--- src/rtl/sa_pe_mac_pkg.sv ---
// Shared types and accumulator arithmetic for the systolic-array PE.
// sat_add works on a MAX_ACC_W container; only the low w bits are meaningful.
package sa_pkg;

  localparam int MAX_ACC_W = 64;

  typedef enum logic {ACC = 1'b0, HOLD = 1'b1} pe_state_t;

  typedef struct packed {
    logic [MAX_ACC_W-1:0] sum;
    logic                 ovf;
  } add_res_t;

  function automatic logic [MAX_ACC_W-1:0] acc_mask(input int w);
    if (w >= MAX_ACC_W) return '1;
    return (MAX_ACC_W'(1) << w) - MAX_ACC_W'(1);
  endfunction

  function automatic logic [MAX_ACC_W-1:0] acc_max(input int w, input logic signed_mode);
    return signed_mode ? (acc_mask(w) >> 1) : acc_mask(w);
  endfunction

  function automatic logic [MAX_ACC_W-1:0] acc_min(input int w, input logic signed_mode);
    return signed_mode ? (MAX_ACC_W'(1) << (w - 1)) : '0;
  endfunction

  function automatic add_res_t sat_add(input logic [MAX_ACC_W-1:0] acc,
                                       input logic [MAX_ACC_W-1:0] addend,
                                       input int                   w,
                                       input logic                 signed_mode,
                                       input logic                 sat_mode);
    logic [MAX_ACC_W-1:0] mask, x, y, s;
    logic [MAX_ACC_W:0]   full;
    logic                 ovf, neg;
    add_res_t             r;
    mask = acc_mask(w);
    x    = acc & mask;
    y    = addend & mask;
    full = {1'b0, x} + {1'b0, y};
    s    = full[MAX_ACC_W-1:0] & mask;
    if (signed_mode) begin
      // Overflow only when both operands share a sign the sum does not.
      ovf = (x[w-1] == y[w-1]) && (s[w-1] != x[w-1]);
      neg = x[w-1];
    end else begin
      ovf = full[w];
      neg = 1'b0;
    end
    if (ovf && sat_mode) s = neg ? acc_min(w, 1'b1) : acc_max(w, signed_mode);
    r.sum = s;
    r.ovf = ovf;
    return r;
  endfunction

endpackage

--- src/rtl/sa_pe_mac_if.sv ---
// Operand, forward and result bundle of one PE.
// Handshakes: a transfer happens on a rising edge where valid & ready are both 1;
// valid never waits on ready, and the payload is stable while valid is held.
interface sa_pe_mac_if #(
  parameter int DATA_W = 8,
  parameter int ACC_W  = 24
) ();
  logic              in_vld;
  logic              in_rdy;
  logic [DATA_W-1:0] a_in;
  logic [DATA_W-1:0] b_in;
  logic [DATA_W-1:0] a_out;
  logic [DATA_W-1:0] b_out;
  logic              fwd_vld;
  logic              res_vld;
  logic              res_rdy;
  logic [ACC_W-1:0]  res;
  logic              res_ovf;

  modport slave (
    input  in_vld, a_in, b_in, res_rdy,
    output in_rdy, a_out, b_out, fwd_vld, res_vld, res, res_ovf
  );

  modport master (
    output in_vld, a_in, b_in, res_rdy,
    input  in_rdy, a_out, b_out, fwd_vld, res_vld, res, res_ovf
  );
endinterface

--- src/rtl/sa_mac_unit.sv ---
// Combinational multiply, extend to ACC_W and add into the accumulator.
module sa_mac_unit
  import sa_pkg::*;
#(
  parameter int DATA_W = 8,
  parameter int ACC_W  = 24,
  parameter int SIGNED = 0,
  parameter int SAT    = 1
) (
  input  logic [DATA_W-1:0] a,
  input  logic [DATA_W-1:0] b,
  input  logic [ACC_W-1:0]  acc,
  output logic [ACC_W-1:0]  sum,
  output logic              ovf
);
  logic [2*DATA_W-1:0] prod;
  logic [ACC_W-1:0]    addend;
  add_res_t            r;
  logic                unused_sum;

  generate
    if (SIGNED != 0) begin : g_signed
      assign prod   = $signed({{DATA_W{a[DATA_W-1]}}, a}) * $signed({{DATA_W{b[DATA_W-1]}}, b});
      assign addend = ACC_W'($signed(prod));
    end else begin : g_unsigned
      assign prod   = {{DATA_W{1'b0}}, a} * {{DATA_W{1'b0}}, b};
      assign addend = ACC_W'(prod);
    end
  endgenerate

  assign r          = sat_add(MAX_ACC_W'(acc), MAX_ACC_W'(addend), ACC_W, SIGNED != 0, SAT != 0);
  assign sum        = r.sum[ACC_W-1:0];
  assign ovf        = r.ovf;
  assign unused_sum = ^r.sum;
endmodule

--- src/rtl/sa_pe_mac.sv ---
// Systolic PE: accumulates K_LEN operand products, holds the result until taken,
// and forwards each accepted operand pair east/south one cycle later.
module sa_pe_mac
  import sa_pkg::*;
#(
  parameter int DATA_W = 8,
  parameter int ACC_W  = 24,
  parameter int K_LEN  = 16,
  parameter int SIGNED = 0,
  parameter int SAT    = 1
) (
  input  logic       CLK,
  input  logic       rst,
  sa_pe_mac_if.slave bus,
  output pe_state_t  state
);
  localparam int CNT_W = (K_LEN > 1) ? $clog2(K_LEN) : 1;
  localparam logic [CNT_W-1:0] LAST = CNT_W'(K_LEN - 1);

  pe_state_t        state_nxt;
  logic [CNT_W-1:0] cnt;
  logic [ACC_W-1:0] acc;
  logic [ACC_W-1:0] sum;
  logic             ovf;
  logic             ovf_sticky;
  logic             accept;
  logic             last_beat;

  assign bus.in_rdy  = (state == ACC);
  assign bus.res_vld = (state == HOLD);
  assign accept      = bus.in_vld & bus.in_rdy;
  assign last_beat   = accept && (cnt == LAST);

  sa_mac_unit #(
    .DATA_W (DATA_W),
    .ACC_W  (ACC_W),
    .SIGNED (SIGNED),
    .SAT    (SAT)
  ) u_mac (
    .a   (bus.a_in),
    .b   (bus.b_in),
    .acc (acc),
    .sum (sum),
    .ovf (ovf)
  );

  always_comb begin
    state_nxt = state;
    case (state)
      ACC:     if (last_beat) state_nxt = HOLD;
      HOLD:    if (bus.res_rdy) state_nxt = ACC;
      default: state_nxt = ACC;
    endcase
  end

  always_ff @(posedge CLK) begin
    if (rst) state <= ACC;
    else     state <= state_nxt;
  end

  always_ff @(posedge CLK) begin
    if (rst) begin
      cnt         <= '0;
      acc         <= '0;
      ovf_sticky  <= 1'b0;
      bus.a_out   <= '0;
      bus.b_out   <= '0;
      bus.fwd_vld <= 1'b0;
      bus.res     <= '0;
      bus.res_ovf <= 1'b0;
    end else begin
      bus.fwd_vld <= accept;
      if (accept) begin
        bus.a_out <= bus.a_in;
        bus.b_out <= bus.b_in;
      end
      if (last_beat) begin
        bus.res     <= sum;
        bus.res_ovf <= ovf_sticky | ovf;
        acc         <= '0;
        cnt         <= '0;
        ovf_sticky  <= 1'b0;
      end else if (accept) begin
        acc        <= sum;
        cnt        <= cnt + CNT_W'(1);
        ovf_sticky <= ovf_sticky | ovf;
      end
    end
  end
endmodule

--- src/flat_wrapper.sv ---
// flat-port wrapper written by rule: the top's interface ports become plain ports
module sa_pe_mac_flat import sa_pkg::*;
#(
  parameter int DATA_W = 8,
  parameter int ACC_W  = 24,
  parameter int K_LEN  = 16,
  parameter int SIGNED = 0,
  parameter int SAT    = 1
)
  (CLK, rst, state, bus_in_vld, bus_a_in, bus_b_in, bus_res_rdy, bus_in_rdy, bus_a_out, bus_b_out, bus_fwd_vld, bus_res_vld, bus_res, bus_res_ovf);
  sa_pe_mac_if #(.DATA_W(DATA_W), .ACC_W(ACC_W)) bus_i ();
  input  logic CLK;
  input  logic rst;
  output pe_state_t state;
  input wire logic [$bits(bus_i.in_vld)-1:0] bus_in_vld;
  input wire logic [$bits(bus_i.a_in)-1:0] bus_a_in;
  input wire logic [$bits(bus_i.b_in)-1:0] bus_b_in;
  input wire logic [$bits(bus_i.res_rdy)-1:0] bus_res_rdy;
  output wire logic [$bits(bus_i.in_rdy)-1:0] bus_in_rdy;
  output wire logic [$bits(bus_i.a_out)-1:0] bus_a_out;
  output wire logic [$bits(bus_i.b_out)-1:0] bus_b_out;
  output wire logic [$bits(bus_i.fwd_vld)-1:0] bus_fwd_vld;
  output wire logic [$bits(bus_i.res_vld)-1:0] bus_res_vld;
  output wire logic [$bits(bus_i.res)-1:0] bus_res;
  output wire logic [$bits(bus_i.res_ovf)-1:0] bus_res_ovf;
  assign bus_i.in_vld = bus_in_vld;
  assign bus_i.a_in = bus_a_in;
  assign bus_i.b_in = bus_b_in;
  assign bus_i.res_rdy = bus_res_rdy;
  assign bus_in_rdy = bus_i.in_rdy;
  assign bus_a_out = bus_i.a_out;
  assign bus_b_out = bus_i.b_out;
  assign bus_fwd_vld = bus_i.fwd_vld;
  assign bus_res_vld = bus_i.res_vld;
  assign bus_res = bus_i.res;
  assign bus_res_ovf = bus_i.res_ovf;
  sa_pe_mac #(.DATA_W(DATA_W), .ACC_W(ACC_W), .K_LEN(K_LEN), .SIGNED(SIGNED), .SAT(SAT)) u_core (.CLK(CLK), .rst(rst), .bus(bus_i), .state(state));
endmodule
--- config.mk ---
export PLATFORM = ihp-sg13g2
export DESIGN_NAME = sa_pe_mac_flat
export DESIGN_NICKNAME = d
export VERILOG_FILES = /design/src/rtl/sa_pe_mac_pkg.sv /design/src/rtl/sa_pe_mac_if.sv /design/src/rtl/sa_mac_unit.sv /design/src/rtl/sa_pe_mac.sv /design/src/flat_wrapper.sv
export SDC_FILE = /design/constraint.sdc
export NUM_CORES = 1
export LEC_CHECK = 0
export BUFFER_PORTS_ARGS = -buffer_cell sg13g2_buf_2
export CORE_UTILIZATION = 50
export CTS_BUF_LIST = sg13g2_buf_4
export DETAILED_ROUTE_END_ITERATION = 8
export PLACE_DENSITY = 0.73
export RECOVER_POWER = 25
export SYNTH_ARGS = -nofsm -noshare
export SYNTH_HDL_FRONTEND = slang
export SYNTH_SLANG_ARGS = --single-unit
--- constraint.sdc ---
create_clock -name CLK -period 4.1 [get_ports CLK]
set_clock_uncertainty 0.05 [all_clocks]
set_input_delay 0.82 -clock CLK [delete_from_list [all_inputs] [get_ports CLK]]
set_output_delay 0.82 -clock CLK [all_outputs]
set_load 0.02 [all_outputs]
### After elaboration in Yosys (flattened, before gate mapping)

Cells that the tools add are included.

| operators by class | value |
|---|---|
| add/subtract/negate cells | 2 |
| multipliers | 1 |
| div/mod/pow operators | 0 |
| order comparisons | 0 |
| equality and inequality tests | 1 |
| shift operators | 0 |
| muxes and demuxes | 4 |
| bitwise gates (word level) | 3 |
| reductions and logical operators | 2 |

Operators by type and width:

| cell | count |
|---|---|
| adder 24 x 16 -> 25 bit | 1 |
| two-way mux 24 bit | 1 |
| multiplier 8 x 8 -> 16 bit | 1 |
| adder 4 x 1 -> 4 bit (second input constant) | 1 |
| equality test 4 bit (second input constant) | 1 |
| two-way mux 1 bit | 2 |
| case mux 1 bit (2 select lines) | 1 |
| OR reduction 2 bit | 1 |
| AND 1 bit | 1 |
| logical AND 1 bit | 1 |
| NOT 1 bit | 1 |
| bitwise OR 1 bit | 1 |

| storage, ports and cells | value |
|---|---|
| flip-flop bits (word level) | 72 |
| latch bits | 0 |
| bits in writable memories | 0 |
| bits in read-only memories | 0 |
| input port bits | 20 |
| output and inout bits | 45 |
| word-level logic and storage cells | 22 |
| memories | 0 |

### Logic depth before layout (Yosys ltp)

Gate-level depths: netlist of the first run.

| logic depth | value |
|---|---|
| word-level depth | 5 |
| depth in mapped cells | 21 |
| depth with buffers taken out | 14 |

### Cells and area by module

Synthesis of the first run repeated with hierarchy kept, for this count alone.

| second synthesis, totals | value |
|---|---|
| cell total of the unflattened synthesis | 1,058 |
| area total of the unflattened synthesis | 13,449.2 µm² |

By module, submodules not included:

| module | times used | cells an instance | area each (µm²) | seq. area each (µm²) |
|---|---|---|---|---|
| sa_mac_unit | 1 | 738 | 7,596.0 | 0.0 |
| sa_pe_mac | 1 | 320 | 5,853.3 | 3,527.2 |

### Worst setup path after synthesis of the first run

Ideal clock, no wire load.

| timing | value |
|---|---|
| path type | input -> register |
| from | input port bus_b_in[5] |
| to | register u_core.acc[22] |
| library setup time | 138 ps |
| arrival | 3,124 ps |
| required time | 3,912 ps |
| setup slack | 788 ps |
| stages on the path | 19 |
| path buffers | 6 |
| path through | buf_8 buf_8 buf_2 nand4_1 o21ai_1 buf_2 nor2b_1 xnor2_1 xnor2_1 xnor2_1 xor2_1 nand4_1 nor4_2 a21o_2 buf_8 and3_1 buf_8 nand4_1 a221oi_1 |

| between the ends | value |
|---|---|
| longest elaborated chain between the ends | 3 |

Ends and longest elaborated chain:

| element | RTL line | source |
|---|---|---|
| start, declared | flat_wrapper.sv:17 | `input wire logic [$bits(bus_i.b_in)-1:0] bus_b_in;` |
| multiplier 8 x 8 -> 16 bit | sa_mac_unit.sv:26 | `assign prod = {{DATA_W{1'b0}}, a} * {{DATA_W{1'b0}}, b};` |
| adder 24 x 16 -> 25 bit | sa_pe_mac_pkg.sv:39 | `full = {1'b0, x} + {1'b0, y};` |
| two-way mux 24 bit | sa_pe_mac_pkg.sv:49 | `if (ovf && sat_mode) s = neg ? acc_min(w, 1'b1) : acc_max(w, signed_mode);` |
| end signal, assigned | sa_pe_mac.sv:84 | `acc <= sum;` |
| end, declared | sa_pe_mac.sv:22 | `logic [ACC_W-1:0] acc;` |

No other way between the ends.
A chain may end at the register's enable or synchronous reset.

### Final worst setup path of the first run

| timing | value |
|---|---|
| from | input port bus_b_in[6] |
| to | register, netlist name u_core.bus.res[14] |

| between the ends | value |
|---|---|
| longest elaborated chain between the ends | 3 |

Ends and longest elaborated chain:

| element | RTL line |
|---|---|
| multiplier 8 x 8 -> 16 bit | sa_mac_unit.sv:26 |
| adder 24 x 16 -> 25 bit | sa_pe_mac_pkg.sv:39 |
| two-way mux 24 bit | sa_pe_mac_pkg.sv:49 |

No other way between the ends.

==> results of run 1 <==
==> power groups by stage <==
stage | sequential [mW] | clock (mW) | combinational [mW]
finish | 1.07 | 0.330 | 1.55
global route | 1.08 | 0.366 | 1.73
CTS | 1.07 | 0.338 | 1.54
detailed placement | 1.09 | 0 | 1.53
global placement | 1.09 | 0 | 1.51
floorplan | 1.06 | 0 | 1.28
==> synth_stat cells, types with 2 or more instances <==
master    count
a21o_1       20
a21oi_1      80
a221oi_1     17
a22oi_1      32
and2_1       26
and3_1       10
and4_1        4
buf_1        52
buf_2        20
buf_4        11
buf_8        10
dfrbpq_1     72
inv_1        27
mux2_1        9
nand2_1     151
nand2_2       2
nand2b_1     20
nand3_1      45
nand3b_1     12
nand4_1      26
nor2_1      109
nor2b_1      15
nor3_1       44
nor4_1       11
o21ai_1      96
or2_1        12
or3_1        11
xnor2_1      96
xor2_1       26
==> final timing paths <==
kind                              to  slack (ns)  cells past startpoint
setup / recovery  u_core.bus.res[14]        0.46                     16
setup reg to reg  u_core.bus.res[14]        1.15                     15
hold / removal    u_core.bus.res[22]        0.23                      2
hold reg to reg   u_core.bus.res[22]        0.23                      2
==> cell type report <==
class | count | area (µm²)
inverters | 27 | 147
repair buffers | 147 | 1140
flip-flops and latches | 72 | 3530
clock inverters | 8 | 43.5
clock buffers | 17 | 247
fillers | 1562 | 11500
tie cells | 72 | 523
multi-input cells | 879 | 8710
==> per-stage QoR <==
| step | util [%] | instance area [µm²] | std cells |
|---|---|---|---|
| after CTS | 55.7 | 14400 | 1222 |
| after global placement | 54.6 | 14100 | 1197 |
| final | 55.5 | 14300 | 1222 |
| after floorplan | - | 13900 | 1143 |
| after detailed placement | 54.6 | 14100 | 1197 |
| after global routing | 55.5 | 14300 | 1222 |
==> registers in the layout, indices dropped and copies added (netlist names) <==
name and count:
u_core.cnt 4, u_core.bus.a_out 8, u_core.acc 24, u_core.bus.b_out 8, u_core.bus.res 24, u_core.bus.fwd_vld 1, u_core.ovf_sticky 1, u_core.bus.res_ovf 1
u_core.bus.res_vld 1
==> layout by cell type (no fill, tap or decap) <==
master / count
a21o_1: 20
a21o_2: 1
a21oi_1: 80
a21oi_2: 1
a221oi_1: 17
a22oi_1: 32
and2_1: 26
and3_1: 10
and4_1: 4
buf_1: 104
buf_2: 43
buf_4: 17
dfrbpq_1: 72
inv_1: 35
mux2_1: 9
nand2_1: 151
nand2_2: 2
nand2b_1: 20
nand3_1: 45
nand3b_1: 12
nand4_1: 26
nor2_1: 109
nor2_2: 1
nor2b_1: 15
nor3_1: 44
nor4_1: 11
nor4_2: 1
o21ai_1: 96
or2_1: 12
or3_1: 11
or4_1: 1
tiehi: 72
xnor2_1: 96
xor2_1: 26
==> kinds of logic (layout without fill, tap and decap cells) <==
group	Yosys count	after routing	synth area share [%]
other	1	72	0.0544
xor gates and xnor gates	122	122	13.3
AOI/OAI and AO/OA	247	247	18.5
and+or+nand+nor	501	501	32.3
DFF	72	72	26.4
buffers and inverters	120	199	8.25
muxes	9	9	1.22
==> per-layer routing <==
| layer | vias up | GRT usage [%] |
|---|---|---|
| Metal5 | - | 0 |
| Metal4 | 2 | 0 |
| Metal3 | 154 | 13.4 |
| Metal2 | 3277 | 24.7 |
| Metal1 | 3938 | - |
==> worst max-delay path, cell delays in order <==
cell      delay (ns)
buf_2           0.10
buf_1           0.16
nand2_1         0.15
xnor2_1         0.24
mux2_1          0.25
a21oi_1         0.09
o21ai_1         0.07
a221oi_1        0.32
xor2_1          0.26
nand4_1         0.17
nor4_2          0.25
nand3_1         0.28
nand2_1         0.16
buf_1           0.21
nor2_2          0.12
a21oi_1         0.08
==> summary.txt, run 1 <==
worst hold path class: reg -> reg
PortBufs: 64
Hold Vio Cnt, Final: 0
Ports: 65
# resized after CTS: 0
sequential fraction of the synthesis area: 26.4%
Die X: 198 µm
status: finished with violations
Psw: 1.17 mW
CP arrival: 3.74 ns
CTS root buf: buf_4
initial drt markers: 471
crit end category: register
Die Y: 198 µm
CTS clk-pin slew, worst paths: 0.04 ns
Avg Vias per Cell: 6.03
Final GP Congestion: 0.511
crit-path max FO: 8
clock network power share: 11.2%
via count: 7371
synth warn: 1
Core Rows: 42
fmax: 275 MHz
Worst IR Drop VDD: 4.44 mV
switch share: 39.5%
CTS Buf Count: 17
Final Cycle Share: 88.8%
WHS: 0.233 ns
Syn Inst Count: 1072
Synth top area share: 26.4%
CP Data Required Time: 4.20 ns
leading post-synthesis cells by cell area: dfrbpq_1, xnor2_1, nand2_1
# Post-CTS Setup Buffers: 0
cell taking the most area after synthesis: dfrbpq_1
# diodes: 0
largest net degree at the start of global routing: 17
Clock Path Buffers: 2
max-fanout violation count: 1
Well Taps: 0
number of global-route vias before repair: 7285
beginning of the worst hold path: u_core.bus.res[22]
final setup TNS: 0 ns
Metal2 Wirelength: 15400 µm
Comb power frac: 52.5%
H-tree lvl count: 4
sequential power share: 36.3%
first-pass GRT wire length: 43900 µm
Max-Cap Viols: 0
routed wl Metal4: 687 µm
Final WS setup: 0.458 ns
critical path class: in -> reg
clock tree sinks: 72
core area: 25800 µm²
total gr overflow: 0
final setup violating endpoints: 0
fin. max-slew vios: 0
Internal: 1.79 mW
P&R area growth vs syn: 7.46%
drt drc: 0
initial core utilization: 51.7%
Final nets: 1236
Die Area: 39400 µm²
DR top layer: Metal5
failing checks: max-fanout violations
post-route ant nets: 0
Global Route Usage Sum: 9.23%
total power: 2.96 mW
initial antenna violation count: 0
unique cell type count in the Yosys netlist: 35
drt first pass iters: 5
wire length per cell: 22.0 µm
post-DP HPWL: 22200 µm
Total Wirelength: 26900 µm
RSZ-0062 raised after global routing: false
CTS tree: built
worst setup path start: bus_b_in[6]
P_leak: 753 nW
Setup WS pre-CTS: 0.237 ns
Power Density: 206 nW/µm²
worst r2r src: u_core.acc[1]
Synth Register Bits: 72
Metal3 wire length: 10800 µm
Clock Latency Late Sink: 0.28 ns
worst-margin pin slew: 0.394 ns
crit path launch type: input port
syn_area_per_cell: 12.5 µm²
dominant synthesized flop cell: dfrbpq_1
Slew headroom: 84.3%
cts-stage hold buffer count: 0
Final min period: 3.64 ns
layout cell share with drive strength beyond 1: 5.40%
Cell Area, Synth: 13400 µm²
Note: power is estimated with default switching activity, not from simulation.
==> run 2, diff against run 1 <==
--- a/config.mk
+++ b/config.mk
@@ -5,7 +5,7 @@
 export SDC_FILE = /design/constraint.sdc
 export NUM_CORES = 1
 export LEC_CHECK = 0
-export BUFFER_PORTS_ARGS = -buffer_cell sg13g2_buf_2
+export BUFFER_PORTS_ARGS = -buffer_cell sg13g2_buf_1
 export CORE_UTILIZATION = 50
 export CTS_BUF_LIST = sg13g2_buf_4
 export DETAILED_ROUTE_END_ITERATION = 8
@@ -14,3 +14,4 @@
 export SYNTH_ARGS = -nofsm -noshare
 export SYNTH_HDL_FRONTEND = slang
 export SYNTH_SLANG_ARGS = --single-unit
+export TNS_END_PERCENT = 10
==> summary.txt, run 2 (synthesis gave the netlist of run 1 again) <==
fin. max-slew vios: 0
worst hold path class: reg -> reg
Clock Latency Late Sink: 0.29 ns
Setup WS pre-CTS: 0.107 ns
FILL cells: 1574
initial drt markers: 428
Hold Vio Cnt, Final: 0
CP max stage cell: a221oi_1
CP Data Required Time: 4.21 ns
routed wl Metal4: 1030 µm
Core Rows: 42
Power Density: 208 nW/µm²
Total Wirelength: 26900 µm
FF-to-FF path depth: 15
H-tree lvl count: 4
most frequent cells in the layout: nand2_1, buf_1, nor2_1
Global Route Usage Sum: 9.25%
drt drc: 0
layout cell share with drive strength beyond 1: 2.20%
number of global-route vias before repair: 7347
Die Area: 39400 µm²
Slew headroom: 84.8%
sequential power share: 36.0%
crit path launch type: input port
Final GP Congestion: 0.510
fmax: 268 MHz
Final min period: 3.73 ns
Metal3 wire length: 11400 µm
core area: 25800 µm²
critical path class: in -> reg
# diodes: 0
worst hold stages: 2
CTS Buf Count: 17
CP arrival: 3.84 ns
# resized after CTS: 0
post-DP HPWL: 22100 µm
worst min-delay path endpoint: u_core.bus.res[22]
max-fanout violation count: 1
Comb power frac: 53.0%
final setup violating endpoints: 0
Most Frequent Cell on Critical Path: buf_1
worst-margin pin slew: 0.382 ns
worst r2r src: u_core.acc[1]
Max-Cap Viols: 0
P&R area growth vs syn: 7.13%
beginning of the worst hold path: u_core.bus.res[22]
Clock Path Buffers: 2
crit end category: register
RSZ-0062 raised after global routing: false
largest net degree at the start of global routing: 17
crit-path max FO: 7
drt first pass iters: 5
Placed Instances: 1200
initial core utilization: 51.7%
commonest non-fill, non-tap cell in the layout: nand2_1
CTS clk-pin slew, worst paths: 0.04 ns
P_leak: 755 nW
Worst IR Drop VDD: 5.54 mV
CTS tree: built
Psw: 1.18 mW
Final nets: 1239
Die X: 198 µm
post-route ant nets: 0
clock tree sinks: 72
leading registers by flop count: u_core.acc: 24 flops, u_core.bus.res: 24 flops
DR top layer: Metal5
switch share: 39.6%
Layout Cells excl Fill: 1225
Ports: 65
via count: 7574
wire length per cell: 21.9 µm
Final WS setup: 0.369 ns
final setup TNS: 0 ns
status: finished with violations
Well Taps: 0
Die Y: 198 µm
Final Cycle Share: 91.0%
# Post-CTS Setup Buffers: 0
CTS root buf: buf_4
critical-path cell list: buf_1 -> buf_1 -> buf_1 -> buf_1 -> nand2_1 -> nor3_1 -> a221oi_1 -> xnor2_1 -> nand2_1 -> o21ai_1 -> nand3_1 -> a221oi_1 -> o21ai_1 -> nand3_1 -> nand3_1 -> nand2_1 -> buf_1 -> nor2_2 -> a21oi_1
first-pass GRT wire length: 44300 µm
Avg Vias per Cell: 6.18
Internal: 1.79 mW
setup slack on the worst flop-to-flop path: 1.14 ns
Metal2 Wirelength: 14400 µm
PortBufs: 64
Util after Layout: 55.4%
cts-stage hold buffer count: 0
initial antenna violation count: 0
clock network power share: 11.0%
total gr overflow: 0
r2r endpoint: u_core.bus.res[15]
CP peak stage delay: 0.22 ns
failing checks: max-fanout violations
run 2: changes by cell type in the layout (fill, tap and decap cells not counted), sizes merged:
cell,previous run,this run
buf,164,167
run 2: worst max-delay path: cells and delay by family:
family / cells / cell delay [ns]
xor+xnor: 1 / 0.21
simple gates: 8 / 1.27
compound gates: 5 / 0.68
buf+inv: 5 / 0.84
run 2: layout make-up:
cell class / count / area [µm²] / area share (%)
clock buffer: 17 / 247 / 1.73
tie: 72 / 523 / 3.65
multi-input combinational: 879 / 8710 / 60.9
timing repair buffer: 150 / 1100 / 7.70
sequential: 72 / 3530 / 24.7
clock inverter: 8 / 43.5 / 0.304
inverter: 27 / 147 / 1.03
run 2: power by group through the flow:
stage	registers (mW)	clock network (mW)	logic, mW
after floorplan	1.06	0	1.28
after global placement	1.08	0	1.53
after detailed placement	1.09	0	1.56
after CTS	1.07	0.332	1.57
after global routing	1.08	0.358	1.76
final	1.07	0.327	1.57
run 2: how the worst max path moves through the flow:
stage | cells after the start | to | slack, ns | from
2_1_floorplan | 19 | u_core.acc[22] | 0.79 | bus_b_in[5]
3_3_place_gp | 19 | u_core.bus.res[18] | 0.28 | bus_b_in[2]
3_5_place_dp | 18 | u_core.bus.res[16] | 0.11 | bus_a_in[1]
4_1_cts | 18 | u_core.bus.res[15] | 0.40 | bus_a_in[1]
5_1_grt | 17 | u_core.bus.res[15] | 0.09 | bus_a_in[3]
6_report | 19 | u_core.bus.res[15] | 0.37 | bus_b_in[2]
run 2: routing by layer:
metal / GRT usage, % / vias to the layer above
Metal2: 24.0 / 3437
Metal3: 14.1 / 196
Metal5: 0 / -
Metal1: - / 3938
Metal4: 0 / 3
run 2: through the flow:
stage / instance area (µm²) / hold WS [ns] / power (mW)
after floorplan: 13900 / 0.212 / 2.34
after global placement: 14000 / 0.224 / 2.62
after detailed placement: 14000 / 0.227 / 2.64
after CTS: 14300 / 0.240 / 2.97
after global routing: 14300 / 0.258 / 3.20
final: 14300 / 0.240 / 2.97
==> run 3, diff against run 2 <==
--- a/config.mk
+++ b/config.mk
@@ -13,5 +13,6 @@
 export RECOVER_POWER = 25
 export SYNTH_ARGS = -nofsm -noshare
 export SYNTH_HDL_FRONTEND = slang
+export SYNTH_HIERARCHICAL = 1
 export SYNTH_SLANG_ARGS = --single-unit
 export TNS_END_PERCENT = 10
==> summary.txt, run 3 <==
wire length per cell: 21.8 µm
first-pass GRT wire length: 42800 µm
most frequent cells in the layout: nand2_1, buf_1, xnor2_1
drt drc: 0
post-DP HPWL: 22000 µm
top post-synthesis cells by count: nand2_1, xnor2_1, a21oi_1
CTS Buf Count: 17
CTS clk-pin slew, worst paths: 0.05 ns
Layout Cells excl Fill: 1219
Multi-input gate area: 8980 µm²
critical-path cell list: buf_1 -> buf_1 -> buf_1 -> nand2_1 -> xnor2_1 -> xnor2_1 -> xnor2_1 -> xor2_1 -> xor2_1 -> or3_1 -> nand2_1 -> xnor2_1 -> nand3b_1 -> nor3_2 -> a21oi_2 -> or4_1 -> buf_2 -> buf_2 -> o21ai_1 -> nor2b_1 -> mux2_1
Clock Path Buffers: 2
# resized after CTS: 0
syn_area_per_cell: 12.7 µm²
Most Frequent Cell on Critical Path: xnor2_1
Metal3 Use GR: 13.4%
FILL cells: 1609
flip-flop and latch area: 3530 µm²
Die X: 199 µm
CTS root buf: buf_4
crit-path max FO: 8
Syn Inst Count: 1058
Util after Layout: 54.7%
initial antenna violation count: 0
number of global-route vias before repair: 7135
clock tree sinks: 72
status: finished with violations
total gr overflow: 0
Die Y: 199 µm
Core Rows: 43
P&R area growth vs syn: 8.24%
# Post-CTS Setup Buffers: 0
Psw: 1.15 mW
max-fanout violation count: 1
fmax: 269 MHz
drt first pass iters: 4
crit path launch type: input port
Metal2 global-route usage: 23.2%
CP max stage cell: xnor2_1
via count: 7296
H-tree lvl count: 4
Synth Register Bits: 72
cell taking the most area after synthesis: dfrbpq_1
Comb power frac: 53.8%
Final min period: 3.72 ns
dominant synthesized flop cell: dfrbpq_1
core area: 26600 µm²
Final Cycle Share: 90.7%
Hold Vio Cnt, Final: 0
Synth top area share: 26.2%
switch share: 37.9%
crit end category: register
CP peak stage delay: 0.25 ns
final setup TNS: 0 ns
Avg Vias per Cell: 5.99
Max-Cap Viols: 0
GR peak layer: Metal2
failing checks: max-fanout violations
critical path class: in -> reg
Final nets: 1233
Well Taps: 0
commonest non-fill, non-tap cell in the layout: nand2_1
Final GP Congestion: 0.532
PortBufs: 64
Global Route Usage Sum: 8.89%
Ports: 65
Total Wirelength: 26600 µm
worst hold path class: reg -> reg
fin. max-slew vios: 0
Clock Latency Late Sink: 0.28 ns
P_leak: 791 nW
clock network power share: 10.8%
Slew headroom: 80.8%
cts-stage hold buffer count: 0
largest net degree at the start of global routing: 17
CTS tree: built
Cell Area, Synth: 13500 µm²
Placed Instances: 1194
layout cell share with drive strength beyond 1: 3.69%
CP Data Required Time: 4.22 ns
DP Area: 14300 µm²
RSZ-0062 raised after global routing: false
leading post-synthesis cells by cell area: dfrbpq_1, xnor2_1, nand2_1
# diodes: 0
most instantiated library cell after synthesis: nand2_1
Power Density: 208 nW/µm²
worst-margin pin slew: 0.482 ns
post-route ant nets: 0
sequential power share: 35.3%
Internal: 1.88 mW
Metal4 Track Usage GR: 0%
sequential fraction of the synthesis area: 26.2%
initial drt markers: 482
initial core utilization: 50.6%
Die Area: 39600 µm²
CP arrival: 3.84 ns
final setup violating endpoints: 0
Worst IR Drop VDD: 7.03 mV
leading registers by flop count: u_core/acc: 24 flops, u_core/bus.res: 24 flops
Final Cell Area: 14600 µm²
unique cell type count in the Yosys netlist: 39
synth warn: 5
[run 3: worst paths after layout]
path | endpoint | cells past startpoint | start | slack (ns)
worst max-delay path | u_core/bus.res[5] | 21 | bus_a_in[7] | 0.38
worst min-delay path | u_core/ovf_sticky | 2 | u_core/ovf_sticky | 0.24
worst max register to register | u_core/bus.res[5] | 18 | u_core/acc[6] | 1.09
worst min register to register | u_core/ovf_sticky | 2 | u_core/ovf_sticky | 0.24
[run 3: power by group through the flow]
| stage | clock network, mW | logic, mW | registers [mW] |
|---|---|---|---|
| after floorplan | 0 | 1.32 | 1.06 |
| after global placement | 0 | 1.59 | 1.08 |
| after detailed placement | 0 | 1.62 | 1.08 |
| after CTS | 0.332 | 1.62 | 1.07 |
| after global routing | 0.356 | 1.81 | 1.07 |
| final | 0.327 | 1.63 | 1.07 |
[run 3: area by class of cell]
class | count | share of cell area (%)
clock inverters | 8 | 0.299
multi-input cells | 878 | 61.7
flip-flops and latches | 72 | 24.2
clock buffers | 17 | 1.69
tie cells | 72 | 3.59
inverters | 24 | 0.910
repair buffers | 148 | 7.59
[run 3: worst max-delay path: cells and delay by family]
kind | cells | cell delay (ns)
multiplexers | 1 | 0.10
AO/OA/AOI/OAI | 2 | 0.18
buffers and inverters | 5 | 0.68
AND/OR/NAND/NOR | 7 | 0.97
XOR/XNOR | 6 | 1.10
[run 3: per-layer routing]
metal	routed length, µm	vias up	share of wire [%]
Metal4	725	2	2.7
Metal1	-	3838	-
Metal3	11100	153	42
Metal2	14800	3303	56
Metal5	13	-	0.049
[run 3: cell families (layout without fill, tap and decap cells)]
| kind of cell | Yosys count | count (layout) | synth area share, % |
|---|---|---|---|
| and+or+nand+nor | 477 | 477 | 30.0 |
| AOI/OAI and AO/OA | 226 | 226 | 16.9 |
| xor gates and xnor gates | 139 | 139 | 15.0 |
| buffers and inverters | 107 | 197 | 6.95 |
| DFF | 72 | 72 | 26.2 |
| muxes | 36 | 36 | 4.91 |
| other | 1 | 72 | 0.0540 |
[run 3: stage by stage]
| step | total power [mW] | hold slack (ns) | setup slack, ns |
|---|---|---|---|
| after floorplan | 2.38 | 0.212 | 0.635 |
| after global routing | 3.24 | 0.263 | 0.0652 |
| after CTS | 3.02 | 0.239 | 0.423 |
| after global placement | 2.67 | 0.223 | 0.229 |
| final | 3.02 | 0.241 | 0.379 |
| after detailed placement | 2.70 | 0.227 | 0.133 |
